### src/rtl/td4_core_param.sv
// Parametrised TD4 core: single-cycle execute, instr_valid stall, one-cycle OUT strobe, visible carry.
// Define TD4_HALT_EN to make opcode 1101 a HALT that freezes the core until reset.
module td4_core_param #(
  parameter int DATA_W = 4,
  parameter int PC_W   = 4
) (
  input  logic              clk,
  input  logic              reset,
  output logic [PC_W-1:0]   address,
  input  logic [DATA_W+3:0] instr,
  input  logic              instr_valid,
  input  logic [DATA_W-1:0] in,
  output logic [DATA_W-1:0] out,
  output logic              out_strobe,
  output logic              carry,
  output logic              halted
);

  if (DATA_W < 4 || DATA_W > 16) begin : g_bad_data_w
    $error("td4_core_param: DATA_W must lie in 4..16");
  end
  if (PC_W > DATA_W) begin : g_bad_pc_w
    $error("td4_core_param: PC_W must not exceed DATA_W");
  end

  localparam logic [3:0] OP_ADD_A = 4'b0000;
  localparam logic [3:0] OP_MOV_AB = 4'b0001;
  localparam logic [3:0] OP_IN_A  = 4'b0010;
  localparam logic [3:0] OP_MOV_A = 4'b0011;
  localparam logic [3:0] OP_MOV_BA = 4'b0100;
  localparam logic [3:0] OP_ADD_B = 4'b0101;
  localparam logic [3:0] OP_IN_B  = 4'b0110;
  localparam logic [3:0] OP_MOV_B = 4'b0111;
  localparam logic [3:0] OP_OUT_B = 4'b1001;
  localparam logic [3:0] OP_OUT_I = 4'b1011;
  localparam logic [3:0] OP_JNC   = 4'b1110;
  localparam logic [3:0] OP_JMP   = 4'b1111;
`ifdef TD4_HALT_EN
  localparam logic [3:0] OP_HALT  = 4'b1101;
`endif

  localparam logic [PC_W-1:0] PC_ONE = {{(PC_W-1){1'b0}}, 1'b1};

  logic [PC_W-1:0]   pc_q, pc_d;
  logic [DATA_W-1:0] a_q, a_d;
  logic [DATA_W-1:0] b_q, b_d;
  logic [DATA_W-1:0] out_q, out_d;
  logic              c_q, c_d;
  logic              out_strobe_q, out_strobe_d;
  logic              run;

`ifdef TD4_HALT_EN
  typedef enum logic {S_RUN, S_HALT} state_t;
  state_t state_q, state_d;
  assign run    = (state_q == S_RUN);
  assign halted = (state_q == S_HALT);
`else
  assign run    = 1'b1;
  assign halted = 1'b0;
`endif

  logic [3:0]        op;
  logic [DATA_W-1:0] im;
  logic [DATA_W-1:0] src;
  logic [DATA_W:0]   sum;

  assign op = instr[DATA_W+3:DATA_W];
  assign im = instr[DATA_W-1:0];

  // Source operand select; jumps and NOPs add to zero so their carry is always 0.
  always_comb begin
    src = '0;
    case (op)
      OP_ADD_A, OP_MOV_BA:            src = a_q;
      OP_MOV_AB, OP_ADD_B, OP_OUT_B:  src = b_q;
      OP_IN_A, OP_IN_B:               src = in;
      default:                        src = '0;
    endcase
    sum = {1'b0, src} + {1'b0, im};
  end

  always_comb begin
    pc_d         = pc_q;
    a_d          = a_q;
    b_d          = b_q;
    out_d        = out_q;
    c_d          = c_q;
    out_strobe_d = 1'b0;
`ifdef TD4_HALT_EN
    state_d      = state_q;
`endif
    if (run && instr_valid) begin
      pc_d = pc_q + PC_ONE;
      c_d  = sum[DATA_W];
      case (op)
        OP_ADD_A, OP_MOV_AB, OP_IN_A, OP_MOV_A: a_d = sum[DATA_W-1:0];
        OP_MOV_BA, OP_ADD_B, OP_IN_B, OP_MOV_B: b_d = sum[DATA_W-1:0];
        OP_OUT_B, OP_OUT_I: begin
          out_d        = sum[DATA_W-1:0];
          out_strobe_d = 1'b1;
        end
        // JNC tests the carry left by the previous retired instruction.
        OP_JNC: if (!c_q) pc_d = im[PC_W-1:0];
        OP_JMP: pc_d = im[PC_W-1:0];
`ifdef TD4_HALT_EN
        OP_HALT: state_d = S_HALT;
`endif
        default: ;
      endcase
    end
  end

  always_ff @(posedge clk) begin
    if (reset) begin
      pc_q         <= '0;
      a_q          <= '0;
      b_q          <= '0;
      out_q        <= '0;
      c_q          <= 1'b0;
      out_strobe_q <= 1'b0;
`ifdef TD4_HALT_EN
      state_q      <= S_RUN;
`endif
    end else begin
      pc_q         <= pc_d;
      a_q          <= a_d;
      b_q          <= b_d;
      out_q        <= out_d;
      c_q          <= c_d;
      out_strobe_q <= out_strobe_d;
`ifdef TD4_HALT_EN
      state_q      <= state_d;
`endif
    end
  end

  assign address    = pc_q;
  assign out        = out_q;
  assign out_strobe = out_strobe_q;
  assign carry      = c_q;

endmodule

### config.mk
export PLATFORM = ihp-sg13g2
export DESIGN_NAME = td4_core_param
export DESIGN_NICKNAME = d
export VERILOG_FILES = /design/src/rtl/td4_core_param.sv
export SDC_FILE = /design/constraint.sdc
export NUM_CORES = 1
export LEC_CHECK = 0
export BUFFER_PORTS_ARGS = -buffer_cell sg13g2_buf_2
export CAP_MARGIN = 20
export CORE_MARGIN = 24
export CORE_UTILIZATION = 45
export CTS_BUF_LIST = sg13g2_buf_16
export CTS_CLUSTER_SIZE = 6
export DETAILED_ROUTE_END_ITERATION = 10
export PLACE_DENSITY_LB_ADDON = 0.08
export REMOVE_ABC_BUFFERS = 1
export SYNTH_ARGS = -nofsm -noshare
export SYNTH_HDL_FRONTEND = slang
export SYNTH_SLANG_ARGS = --single-unit
### constraint.sdc
create_clock -name clk -period 2.7 [get_ports clk]
set_input_delay 0.405 -clock clk [delete_from_list [all_inputs] [get_ports clk]]
set_output_delay 0.405 -clock clk [all_outputs]
set_load 0.05 [all_outputs]
Yosys cells after proc, flatten, opt, wreduce, memory -nomap -nowiden
Index checks and enable logic that the tools add are counted.
{ "classes": {"add_sub_neg": 2, "n_eq_ne": 11, "muxes": 4, "bitwise": 1, "n_reduce_logical": 11} }
{ "op_table": {"columns": ["op", "n"], "rows": [
  ["$eq 4x3->1 const B", 4],
  ["$eq 4x4->1 const B", 4],
  ["$pmux 4 s3", 1],
  ["$eq 4x2->1 const B", 2],
  ["$pmux 4 s2", 1],
  ["$reduce_or 2->1", 4],
  ["$reduce_or 4->1", 2],
  ["$reduce_and 2->1", 3],
  ["$add 4x4->5", 1],
  ["$add 4x1->4 const B", 1],
  ["$eq 4x1->1 const B", 1],
  ["$logic_not 4->1", 1],
  ["$mux 4", 1],
  ["$reduce_or 3->1", 1],
  ["$mux 1", 1],
  ["$not 1->1", 1]
]} }
{ "totals": {"register_bits": 18, "input_bits": 15, "output_inout_bits": 11, "word_cells": 35} }

Longest topological paths before layout
Gate-level depths: netlist of run 1.
{ "depth": {"word_depth": 4, "mapped_depth": 7} }

Least setup slack after synthesis of run 1
OpenSTA, ideal clock, no wires.
{ "synth_path": {"path_kind": "in2reg", "start": "input instr[4]", "end": "register c_q, in the netlist carry", "setup_time_ps": 135, "arrival_time_ps": 1185, "path_slack_ps": 1380, "path_stages": 6, "path_buffers": 0, "path_cell_list": "nor2b_2 > nand4_1 > nand3_1 > and4_2 > a221oi_1 > nor4_2"} }
{ "synth_via": {"elab_chain_len": 4, "word_cells_on_any_way": 12, "cone_classes": "1 x add/sub; 6 x eq/ne; 1 x mux; 4 x reduce/logical"} }
{ "synth_lines": {"columns": ["item", "line", "source"], "rows": [
  ["from (decl)", "10", "input logic [DATA_W+3:0] instr,"],
  ["$eq 4x4->1 (tied with other cells)", "73", "case (op)"],
  ["$reduce_or 3->1 or $reduce_or 2->1 (tied branches)", "73", null],
  ["$pmux 4 s3 *", "73", null],
  ["$add 4x4->5 *", "79", "sum = {1'b0, src} + {1'b0, im};"],
  ["to (signal assigned)", "119", "c_q <= 1'b0;"],
  ["to (signal assigned)", "129", "c_q <= c_d;"],
  ["to (decl)", "48", "logic c_q, c_d;"]
]} }
Every way passes the cells marked *; elsewhere a longest branch is shown, timed or not.
A chain may end at the register's enable or synchronous reset.

Worst setup path after layout of run 1
{ "layout_path": {"start": "input instr[7]", "end": "register c_q, in the netlist carry"} }
The elaborated chain is that of the path after synthesis.

==> results by group, run 1 <==
Global route
  – Pin count of the biggest net entering global routing: 9
  – Initial antenna violation count: 0
  – First-pass GRT wire length: between 7000 and 8000 microns
  – Vias in the first global route: about 1.1k
  – Overflow after GRT: 0
  – Total track usage: under 10%

Placement
  – Final HPWL DP: 3660 microns
  – Input/output buffers: 24
  – Setup WS pre-CTS: 1120 ps
  – Placed Cells incl. Taps: between 150 and 200
  – Routability Congestion: between 0.4 and 0.5

Drt
  – DR WL Metal4: 141 microns
  – DRC: 0
  – WL per Instance: 22.5 microns
  – Routed Metal2 length: roughly 2400 microns
  – Via-to-Cell Ratio: 5.83
  – Top Layer Used: Metal4
  – TritonRoute pass-1 iters: 4
  – Wirelength, routed: ~4500 microns
  – DR iter-0 viols: 85
  – Total vias in the final route: about 1.2k
  – WL Metal3: approximately 1900 microns
  – ANT nets after route: 0

Layout
  – Share of layout cells above drive strength 1: 17.1%
  – Layout Nets: approximately 210
  – ANT cells: 0
  – Final cell count without fillers: between 150 and 200
  – Area Growth Syn to Fin: 26.8%

Yosys
  – Post-synth top cells: 18 x dfrbpq_1, 18 x nand2_1, 14 x nand3_1
  – Sequential fraction of the synthesis area: between 40% and 50%
  – Avg Cell Area, Syn: between 10 and 15 sq um
  – Post-synth top area share: 41.3%
  – Cell taking the most area after synthesis: dfrbpq_1
  – Mapped cell area: ~2100 sq um
  – Area contributors post-synth: dfrbpq_1 41%, nand2_1 6.1%, nand3_1 5.9%, a21oi_1 5.1%, o21ai_1 4.7%
  – Unique masters post-synth: 29
  – Seq cells post-synth: 18
  – Cells after Synth: 151
  – Synth Warn #: 1
  – Synth Flop Type: dfrbpq_1

Power
  – Switching power: between 0.1 and 0.15 mW
  – PD cells: between 300 and 400 nW/um^2
  – Int Power: slightly below 0.7 mW
  – Power share of the combinational group: 9.3%
  – Power consumption: approximately 0.8 mW
  – LEAKAGE: approximately 120 nW
  – VDD IR-drop max: between 4000 and 5000 uV
  – Seq pwr share: a little under half
  – Net switching fraction of the power: between 10% and 20%
  – Clk network pwr share: ~44%

STA
  – Max-fanout violation count: 0
  – RSZ-0062 raised after global routing: no
  – Fmax: around 0.67 GHz
  – Final Max Tran Viols: 0
  – Slew @ Worst Pin: ~340 ps
  – Final setup fails: 0
  – Setup TNS: 0 ps
  – Period utilization: 55.0%
  – Clock skew: 0.283 ps
  – Final count of hold timing violations: 0
  – Max_slew headroom: 86.3%
  – Worst Slack Setup Final: approximately 1200 ps
  – Min cycle time layout: 1480 ps

CTS
  – CTS root buf: buf_16
  – Number of H-tree levels: 2
  – CTS tree: done
  – Clock Latency Late Sink: around 130 ps
  – Post-CTS Setup Inserts: 0
  – Clock transition at path regs: around 20 ps
  – Hold_buf cts: 0
  – Post-cts resize count: 0
  – TritonCTS Sinks: 18
  – Num CTS Buffers: 5
  – Clock Path Buffers: 2

Die
  – Die width: around 120 microns
  – CORE AREA: 4410 sq um
  – Rows: 17
  – TAP cells: 0
  – Initial Util: about 48%
  – Top Ports: 26
  – Die Ht: between 100 and 150 microns
  – Die area: between 10000 and 15000 sq um

Setup path
  – Worst path slowest cell: and4_2
  – FF-to-FF End: address[1]$_SDFFE_PP0P_
  – Reg-to-Reg Start: carry$_SDFFE_PP0P_
  – Startpoint types: input pin
  – Worst EP required: around 2700 ps
  – Most Frequent Cell on Critical Path: nand3_1
  – Reg2Reg Setup Slack: ~1500 ps
  – CP Class: input pin to flip-flop
  – Critical Path AT: 1480 ps
  – Endpoint class of the critical path: flip-flop
  – Setup crit start: instr[7]
  – Largest stage delay, worst path: between 200 and 250 ps
  – Worst-case reg-to-reg path depth: 7
  – Cell Chain, Critical Path: buf_2 > nor2_1 > nand3_1 > nand3_1 > and4_2 > a221oi_1 > nor4_2
  – CP max FO: 8
  – CP Capture Point: carry$_SDFFE_PP0P_

Min path
  – Hold path depth: 2
  – Hold/Removal Path Class: flip-flop to flip-flop

Run
  – Max cap viols: 0

Run status
  – Status: finished clean
[metrics by stage]
| stage | hold WS, ps | utilization (%) | cell area, sq um |
|---|---|---|---|
| CTS | 301 | 61.4 | 2710 |
| global placement | 286 | 56.0 | 2470 |
| finish | 295 | 61.4 | 2710 |
| detailed placement | 295 | 56.0 | 2470 |
| global route | 321 | 61.4 | 2710 |
| floorplan | 271 | - | 2220 |
[flip-flops by register name, summed over array words and instances, names as in the netlist]
signal / cells
a_q: 4
address: 4
b_q: 4
carry: 1
out: 4
out_strobe: 1
[cell families after synthesis]
logic type             Yosys count  synth area share, %
AO/OA/AOI/OAI                   32                 14.8
XOR/XNOR                         2                 1.36
other                            2                0.680
multiplexers                     4                 3.40
buffers and inverters           10                 3.23
AND/OR/NAND/NOR                 83                 35.3
flip-flops                      18                 41.3
[final cells by class]
class | instances | area, sq um
fillers | 255 | 1700
flip-flops and latches | 18 | 882
multi-input cells | 121 | 1170
clock buffers | 5 | 227
clock inverters | 2 | 10.9
inverters | 6 | 32.7
tie cells | 19 | 138
repair buffers | 28 | 247
[power by group through the flow]
| stage | logic [mW] | registers, mW | clock network (mW) |
|---|---|---|---|
| after global placement | 0.0737 | 0.383 | 0 |
| after global routing | 0.0835 | 0.381 | 0.385 |
| after detailed placement | 0.0750 | 0.383 | 0 |
| after floorplan | 0.0388 | 0.391 | 0 |
| final | 0.0760 | 0.380 | 0.365 |
| after CTS | 0.0754 | 0.380 | 0.371 |
[cells in the final DEF (no fill, tap or decap), types with 2 or more instances in the layout]
master,instances
buf_2,24
nand2_1,18
dfrbpq_1,18
tiehi,18
nand3_1,14
nor2_1,13
a21oi_1,12
o21ai_1,11
nor3_1,10
inv_1,8
nand4_1,6
a22oi_1,5
nand2b_1,5
buf_16,5
mux2_1,4
and2_1,4
buf_1,4
nor2b_1,3
a21o_1,3
and3_1,2
and4_2,2
xnor2_1,2
[critical path: cells and delay by family]
kind / cells / cell delay [ps]
buf+inv: 1 / 90
simple gates: 5 / 900
compound gates: 1 / 70
[routing by layer]
layer | GRT usage, % | up-vias
Metal5 | 0 | -
Metal4 | 0.102 | 0
Metal3 | 7.12 | 24
Metal2 | 12.3 | 507
Metal1 | - | 629
[worst min-delay path by stage]
stage                              from                   to
floorplan           a_q[0]$_SDFFE_PP0P_  a_q[0]$_SDFFE_PP0P_
global placement    out[0]$_SDFFE_PP0P_  out[0]$_SDFFE_PP0P_
detailed placement  out[0]$_SDFFE_PP0P_  out[0]$_SDFFE_PP0P_
CTS                 out[0]$_SDFFE_PP0P_  out[0]$_SDFFE_PP0P_
global route        out[0]$_SDFFE_PP0P_  out[0]$_SDFFE_PP0P_
finish              out[0]$_SDFFE_PP0P_  out[0]$_SDFFE_PP0P_
No activity file was read; power rests on OpenSTA's default activity.
==> inputs of run 2 (changes only) <==
==> constraint.sdc (replaced) <==
create_clock -name clk -period 1.2 [get_ports clk]
set_input_delay 0.18 -clock clk [delete_from_list [all_inputs] [get_ports clk]]
set_output_delay 0.18 -clock clk [all_outputs]
set_load 0.05 [all_outputs]
==> run 2 against run 1 <==
  * Power up 130%
  * Setup slack worse by 1100 ps
  * Via count up 9.4%
  * Critical path type unchanged
  * Sequential power up 130%
  * Count of clock-buffer cells in the layout unchanged
==> results by group, run 2 (synthesis results as in run 1) <==
Global route
  – First-pass GRT wire length: 7780 microns (+8.8%)
  – Vias in the first global route: 1234 (+8.0%)
  – Pin count of the biggest net entering global routing: 9 (unchanged)
  – Total track usage: 5.10% (+0.37 points)
  – Overflow after GRT: 0 (unchanged)
  – Initial antenna violation count: 0 (unchanged)

Die
  – Top Ports: 26 (unchanged)
  – Rows: 17 (unchanged)
  – CORE AREA: 4410 sq um (unchanged)
  – Initial Util: 48.4% (unchanged)
  – Die area: 13700 sq um (unchanged)
  – Die Ht: 117 microns (unchanged)
  – Die width: 117 microns (unchanged)
  – TAP cells: 0 (unchanged)

Setup path
  – Endpoint class of the critical path: flip-flop
  – Reg2Reg Setup Slack: 120 ps (-1420 ps)
  – Worst EP required: 1190 ps (-1510 ps)
  – Worst-case reg-to-reg path depth: 6 (-1)
  – CP Capture Point: carry$_SDFFE_PP0P_
  – Setup crit start: instr[4]
  – Cell Chain, Critical Path: buf_2 > nor2b_2 > nand4_1 > nand3_1 > and4_2 > a221oi_1 > nor4_2
  – Startpoint types: input pin
  – FF-to-FF End: carry$_SDFFE_PP0P_
  – Worst path slowest cell: and4_2
  – Critical Path AT: 1120 ps (-360 ps)
  – CP max FO: 5 (-3)
  – Reg-to-Reg Start: a_q[0]$_SDFFE_PP0P_
  – Largest stage delay, worst path: 230 ps (about the same)
  – CP Class: input pin to flip-flop

Placement
  – Setup WS pre-CTS: -51.9 ps (-1170 ps)
  – Routability Congestion: 0.487 (-1.4%)
  – Input/output buffers: 24 (unchanged)
  – Placed Cells incl. Taps: 211 (+9.9%)
  – Placed Area: 2610 sq um (+5.6%)
  – Final HPWL DP: 4020 microns (+10%)

STA
  – Slew @ Worst Pin: 196 ps (-147 ps)
  – Min cycle time layout: approximately 1100 ps
  – Final setup fails: 0 (unchanged)
  – Period utilization: 94.1%
  – Final Max Tran Viols: 0 (unchanged)
  – Final hold slack: 242 ps (-52.5 ps)
  – Setup TNS: 0 ps (unchanged)
  – Max-fanout violation count: 0 (unchanged)
  – Max_slew headroom: 92.2% (+5.9 points)
  – Worst Slack Setup Final: 70.5 ps (-1150 ps)
  – Final count of hold timing violations: 0 (unchanged)
  – Clock skew: 0.586 ps (+0.303 ps)
  – Fmax: 0.885 GHz

Layout
  – Filler Cell Count: 231 (-9.4%)
  – Final cell count without fillers: 220 (+11%)
  – FF/Latch Area: 882 sq um (unchanged)
  – Share of layout cells above drive strength 1: 16.8% (-0.27 points)
  – Multi-input gate area: 1170 sq um (+0.31%)
  – Area Growth Syn to Fin: 34.2%
  – Layout Nets: 235 (+9.8%)
  – Most common cell after layout, fill and taps aside: buf_2
  – Design Area, Final: 2870 sq um (+5.9%)
  – ANT cells: 0 (unchanged)
  – Most frequent cells in the layout: 26 x buf_2, 23 x buf_1, 18 x nand2_1, 18 x dfrbpq_1, 18 x tiehi
  – Util after Layout: 65.0% (+3.6 points)

Min path
  – Hold path startpoint: reset
  – Hold/Removal Path Class: input pin to flip-flop

Drt
  – DR WL Metal4: 301 microns (+110%)
  – Top Layer Used: Metal4
  – DR iter-0 viols: 135 (+59%)
  – ANT nets after route: 0 (unchanged)
  – Via-to-Cell Ratio: 5.77 (-1.0%)
  – Total vias in the final route: 1269 (+9.4%)
  – Routed Metal2 length: 2620 microns (+7.6%)
  – DRC: 0 (unchanged)
  – Wirelength, routed: 4910 microns (+9.5%)
  – WL per Instance: 22.3 microns (-0.99%)
  – TritonRoute pass-1 iters: 4 (unchanged)
  – WL Metal3: 1990 microns (+4.1%)

CTS
  – Clock transition at path regs: 20 ps (about the same)
  – CTS root buf: buf_16
  – TritonCTS Sinks: 18 (unchanged)
  – Number of H-tree levels: 2 (unchanged)
  – Num CTS Buffers: 5 (unchanged)
  – Clock Latency Late Sink: 130 ps (about the same)
  – Clock Path Buffers: 2 (unchanged)
  – CTS tree: done

Power
  – LEAKAGE: 114 nW (-3.6%)
  – PD cells: 646 nW/um^2 (+110%)
  – Power consumption: 1.85 mW (+130%)
  – VDD IR-drop max: 4160 uV (-8.3%)

Run
  – Max cap viols: 0 (unchanged)

Run status
  – Status: finished clean
## run 2: cell types whose count changed in the layout (fill, tap and decap cells not counted)
| cell | previous run | this run |
|---|---|---|
| nor2_1 | 13 | 12 |
| buf_1 | 4 | 23 |
| nor2_2 | 0 | 1 |
| buf_2 | 24 | 26 |
## run 2: where the power goes
group,switching (mW),internal [mW]
clock,0.200,0.610
combinational,0.115,0.0703
sequential,0.0112,0.845
total,0.326,1.53
## run 2: worst max-delay path: cells and delay by family
kind	cells	cell delay, ps
AOI/OAI and AO/OA	1	60
buffers and inverters	1	70
and+or+nand+nor	5	810
## run 2: what timing repair did
item / CTS / global route
resized for setup: 0 / 3
endpoints found under the hold margin: 0 / 0
endpoints found under the setup margin: 0 / 7
hold buffers: 0 / 0
setup buffers: 0 / 2
## run 2: how the worst min path moves through the flow
stage               cells after the start             endpoint  slack (ps)
finish                                  2  out[0]$_SDFFE_PP0P_         240
global route                            2  out[0]$_SDFFE_PP0P_         250
CTS                                     2  out[0]$_SDFFE_PP0P_         240
detailed placement                      2  out[0]$_SDFFE_PP0P_         290
global placement                        2  out[0]$_SDFFE_PP0P_         290
floorplan                               1  a_q[0]$_SDFFE_PP0P_         230
## run 2: layout make-up
class | count | share of cell area (%)
multi-input cells | 121 | 40.9
flip-flops and latches | 18 | 30.8
repair buffers | 49 | 14.1
clock buffers | 5 | 7.91
clock inverters | 2 | 0.380
inverters | 6 | 1.14
tie cells | 19 | 4.81
## run 2: per-layer routing
metal / vias to the layer above / track usage (%)
Metal1: 671 / -
Metal2: 539 / 13.7
Metal3: 59 / 7.43
Metal4: 0 / 0
Metal5: - / 0
==> inputs of run 3 (changes only) <==
--- a/config.mk
+++ b/config.mk
@@ -8,7 +8,7 @@
 export BUFFER_PORTS_ARGS = -buffer_cell sg13g2_buf_2
 export CAP_MARGIN = 20
 export CORE_MARGIN = 24
-export CORE_UTILIZATION = 45
+export CORE_UTILIZATION = 35
 export CTS_BUF_LIST = sg13g2_buf_16
 export CTS_CLUSTER_SIZE = 6
 export DETAILED_ROUTE_END_ITERATION = 10
==> run 3 against run 2 <==
  * Cell count fell by 2.7%
  * Setup slack improved by 31 ps
  * Clock power rose by 2%
  * Power rose by 0.34%
  * Wire length fell by 3.6%
  * First-iteration DRC count fell by 48%
  * Global-route usage fell by 0.88 points
  * Die area rose by 16%
  * Sequential power barely moved
  * Hold slack improved by 21 ps
  * Critical path type unchanged
  * Largest power group unchanged
==> results by group, run 3 (synthesis results as in run 1) <==
Drt
  – DR WL Metal4: 183 microns (-39%)
  – DRC: 0 (unchanged)
  – WL Metal3: 1960 microns (-1.6%)
  – WL per Instance: 22.1 microns (-0.86%)
  – Wirelength, routed: 4730 microns (-3.6%)
  – TritonRoute pass-1 iters: 4 (unchanged)
  – DR iter-0 viols: 70 (-48%)
  – Total vias in the final route: 1233 (-2.8%)
  – ANT nets after route: 0 (unchanged)
  – Routed Metal2 length: 2590 microns (-0.99%)
  – Via-to-Cell Ratio: 5.76 (-0.11%)

Layout
  – Most frequent cells in the layout: 25 x buf_2, 18 x nand2_1, 18 x dfrbpq_1, 18 x tiehi, 18 x buf_1
  – ANT cells: 0 (unchanged)
  – Area Growth Syn to Fin: 31.9%
  – Layout Nets: 229 (-2.6%)
  – Share of layout cells above drive strength 1: 16.4% (-0.46 points)
  – Most common cell after layout, fill and taps aside: buf_2
  – Filler Cell Count: 381 (+65%)
  – Design Area, Final: 2820 sq um (-1.7%)

Die
  – Top Ports: 26 (unchanged)
  – Rows: 20 (+3)
  – Die area: 15900 sq um (+16%)
  – Initial Util: 36.3% (-12 points)
  – CORE AREA: 5880 sq um (+33%)
  – TAP cells: 0 (unchanged)
  – Die Ht: 126 microns (+7.9%)
  – Die width: 126 microns (+7.9%)

Power
  – Switching power: 0.335 mW (+2.8%)
  – Power share of the combinational group: 9.5% (-0.5 points)
  – Power consumption: 1.86 mW (+0.34%)
  – PD cells: 659 nW/um^2 (+2.1%)
  – Net switching fraction of the power: 18.0% (+0.43 points)
  – VDD IR-drop max: 7950 uV (+91%)
  – Int Power: 1.52 mW (-0.19%)
  – Clk network pwr share: 44.4% (+0.6 points)
  – Seq pwr share: 46.1% (about the same)
  – LEAKAGE: 201 nW (+76%)

STA
  – Final setup fails: 0 (unchanged)
  – Final Max Tran Viols: 0 (unchanged)
  – RSZ-0062 raised after global routing: no
  – Slew @ Worst Pin: 189 ps (-7.96 ps)
  – Clock skew: 1.74 ps (+1.15 ps)
  – Max-fanout violation count: 0 (unchanged)
  – Period utilization: 91.5% (-2.6 points)
  – Min cycle time layout: 1100 ps (-31.3 ps)
  – Max_slew headroom: 92.5% (+0.32 points)
  – Final count of hold timing violations: 0 (unchanged)
  – Fmax: 0.911 GHz (+2.9%)
  – Final hold slack: 263 ps (+20.8 ps)

Setup path
  – Setup crit start: instr[4]
  – Worst path slowest cell: and4_2
  – Worst-case reg-to-reg path depth: 6 (unchanged)
  – Largest stage delay, worst path: 230 ps (about the same)
  – Worst EP required: 1200 ps (about the same)
  – CP max FO: 4 (-1)
  – Endpoint class of the critical path: flip-flop
  – FF-to-FF End: carry$_SDFFE_PP0P_
  – Reg2Reg Setup Slack: 120 ps (about the same)
  – Cell Chain, Critical Path: buf_2 > nor2b_2 > nand4_1 > nand3_1 > and4_2 > a221oi_1 > nor4_2
  – Reg-to-Reg Start: a_q[0]$_SDFFE_PP0P_
  – Startpoint types: input pin
  – CP Capture Point: carry$_SDFFE_PP0P_
  – Critical Path AT: 1100 ps (-20 ps)
  – CP Class: input pin to flip-flop

CTS
  – Clock Path Buffers: 2 (unchanged)
  – TritonCTS Sinks: 18 (unchanged)
  – CTS tree: done
  – Clock transition at path regs: 20 ps (about the same)
  – Clock Latency Late Sink: 130 ps (about the same)
  – Post-cts resize count: 0 (unchanged)
  – Number of H-tree levels: 2 (unchanged)
  – Post-CTS Setup Inserts: 0 (unchanged)
  – CTS root buf: buf_16
  – Num CTS Buffers: 5 (unchanged)
  – Hold_buf cts: 0 (unchanged)

Global route
  – First-pass GRT wire length: 7280 microns (-6.5%)
  – Overflow after GRT: 0 (unchanged)
  – Initial antenna violation count: 0 (unchanged)
  – Total track usage: 4.22% (-0.88 points)
  – Vias in the first global route: 1182 (-4.2%)
  – Pin count of the biggest net entering global routing: 9 (unchanged)

Run
  – Max cap viols: 0 (unchanged)

Min path
  – Hold path depth: 2 (unchanged)
  – Hold/Removal Path Class: input pin to flip-flop

Placement
  – Placed Area: 2580 sq um (-1.0%)
  – Routability Congestion: 0.475 (-2.4%)
  – Final HPWL DP: 3930 microns (-2.3%)
  – Input/output buffers: 24 (unchanged)

Run status
  – Status: finished clean
run 3: stage by stage:
stage | setup TNS [ps] | instances | utilization [%] | setup slack [ps]
floorplan | -60.0 | 164 | - | -34.2
global placement | 0 | 207 | 43.9 | 2.66
detailed placement | -51.4 | 207 | 43.9 | -19.9
CTS | 0 | 214 | 47.9 | 124
global route | 0 | 214 | 47.9 | 11.8
finish | 0 | 214 | 47.9 | 102
run 3: final cells by class:
cell class,count,area (sq um),share of cell area (%)
clock buffer,5,227,8.05
timing repair buffer,43,357,12.7
multi-input combinational,121,1170,41.5
tie,19,138,4.89
clock inverter,2,10.9,0.386
inverter,6,32.7,1.16
sequential,18,882,31.3
run 3: critical path: cells and delay by family:
family,cells,cell delay [ps]
simple gates,5,790
buf+inv,1,60
compound gates,1,60
run 3: power groups by stage:
stage / Combinational, mW / Sequential, mW / Clock [mW]
global route: 0.195 / 0.859 / 0.861
detailed placement: 0.176 / 0.862 / 0
finish: 0.177 / 0.856 / 0.825
floorplan: 0.0874 / 0.879 / 0
global placement: 0.175 / 0.862 / 0
CTS: 0.177 / 0.857 / 0.838
run 3: worst min path at each step:
stage	start	endpoint	slack, ps
2_1_floorplan	reset	a_q[0]$_SDFFE_PP0P_	230
3_3_place_gp	out[0]$_SDFFE_PP0P_	out[0]$_SDFFE_PP0P_	290
3_5_place_dp	out[0]$_SDFFE_PP0P_	out[0]$_SDFFE_PP0P_	300
4_1_cts	reset	address[3]$_SDFFE_PP0P_	250
5_1_grt	reset	address[3]$_SDFFE_PP0P_	270
6_report	reset	address[3]$_SDFFE_PP0P_	260
run 3: routing by layer:
layer | track usage, % | share of wire [%] | up-vias
Metal3 | 6.50 | 41 | 32
Metal1 | - | - | 659
Metal5 | 0 | 0 | -
Metal4 | 0 | 3.9 | 0
Metal2 | 10.9 | 55 | 542
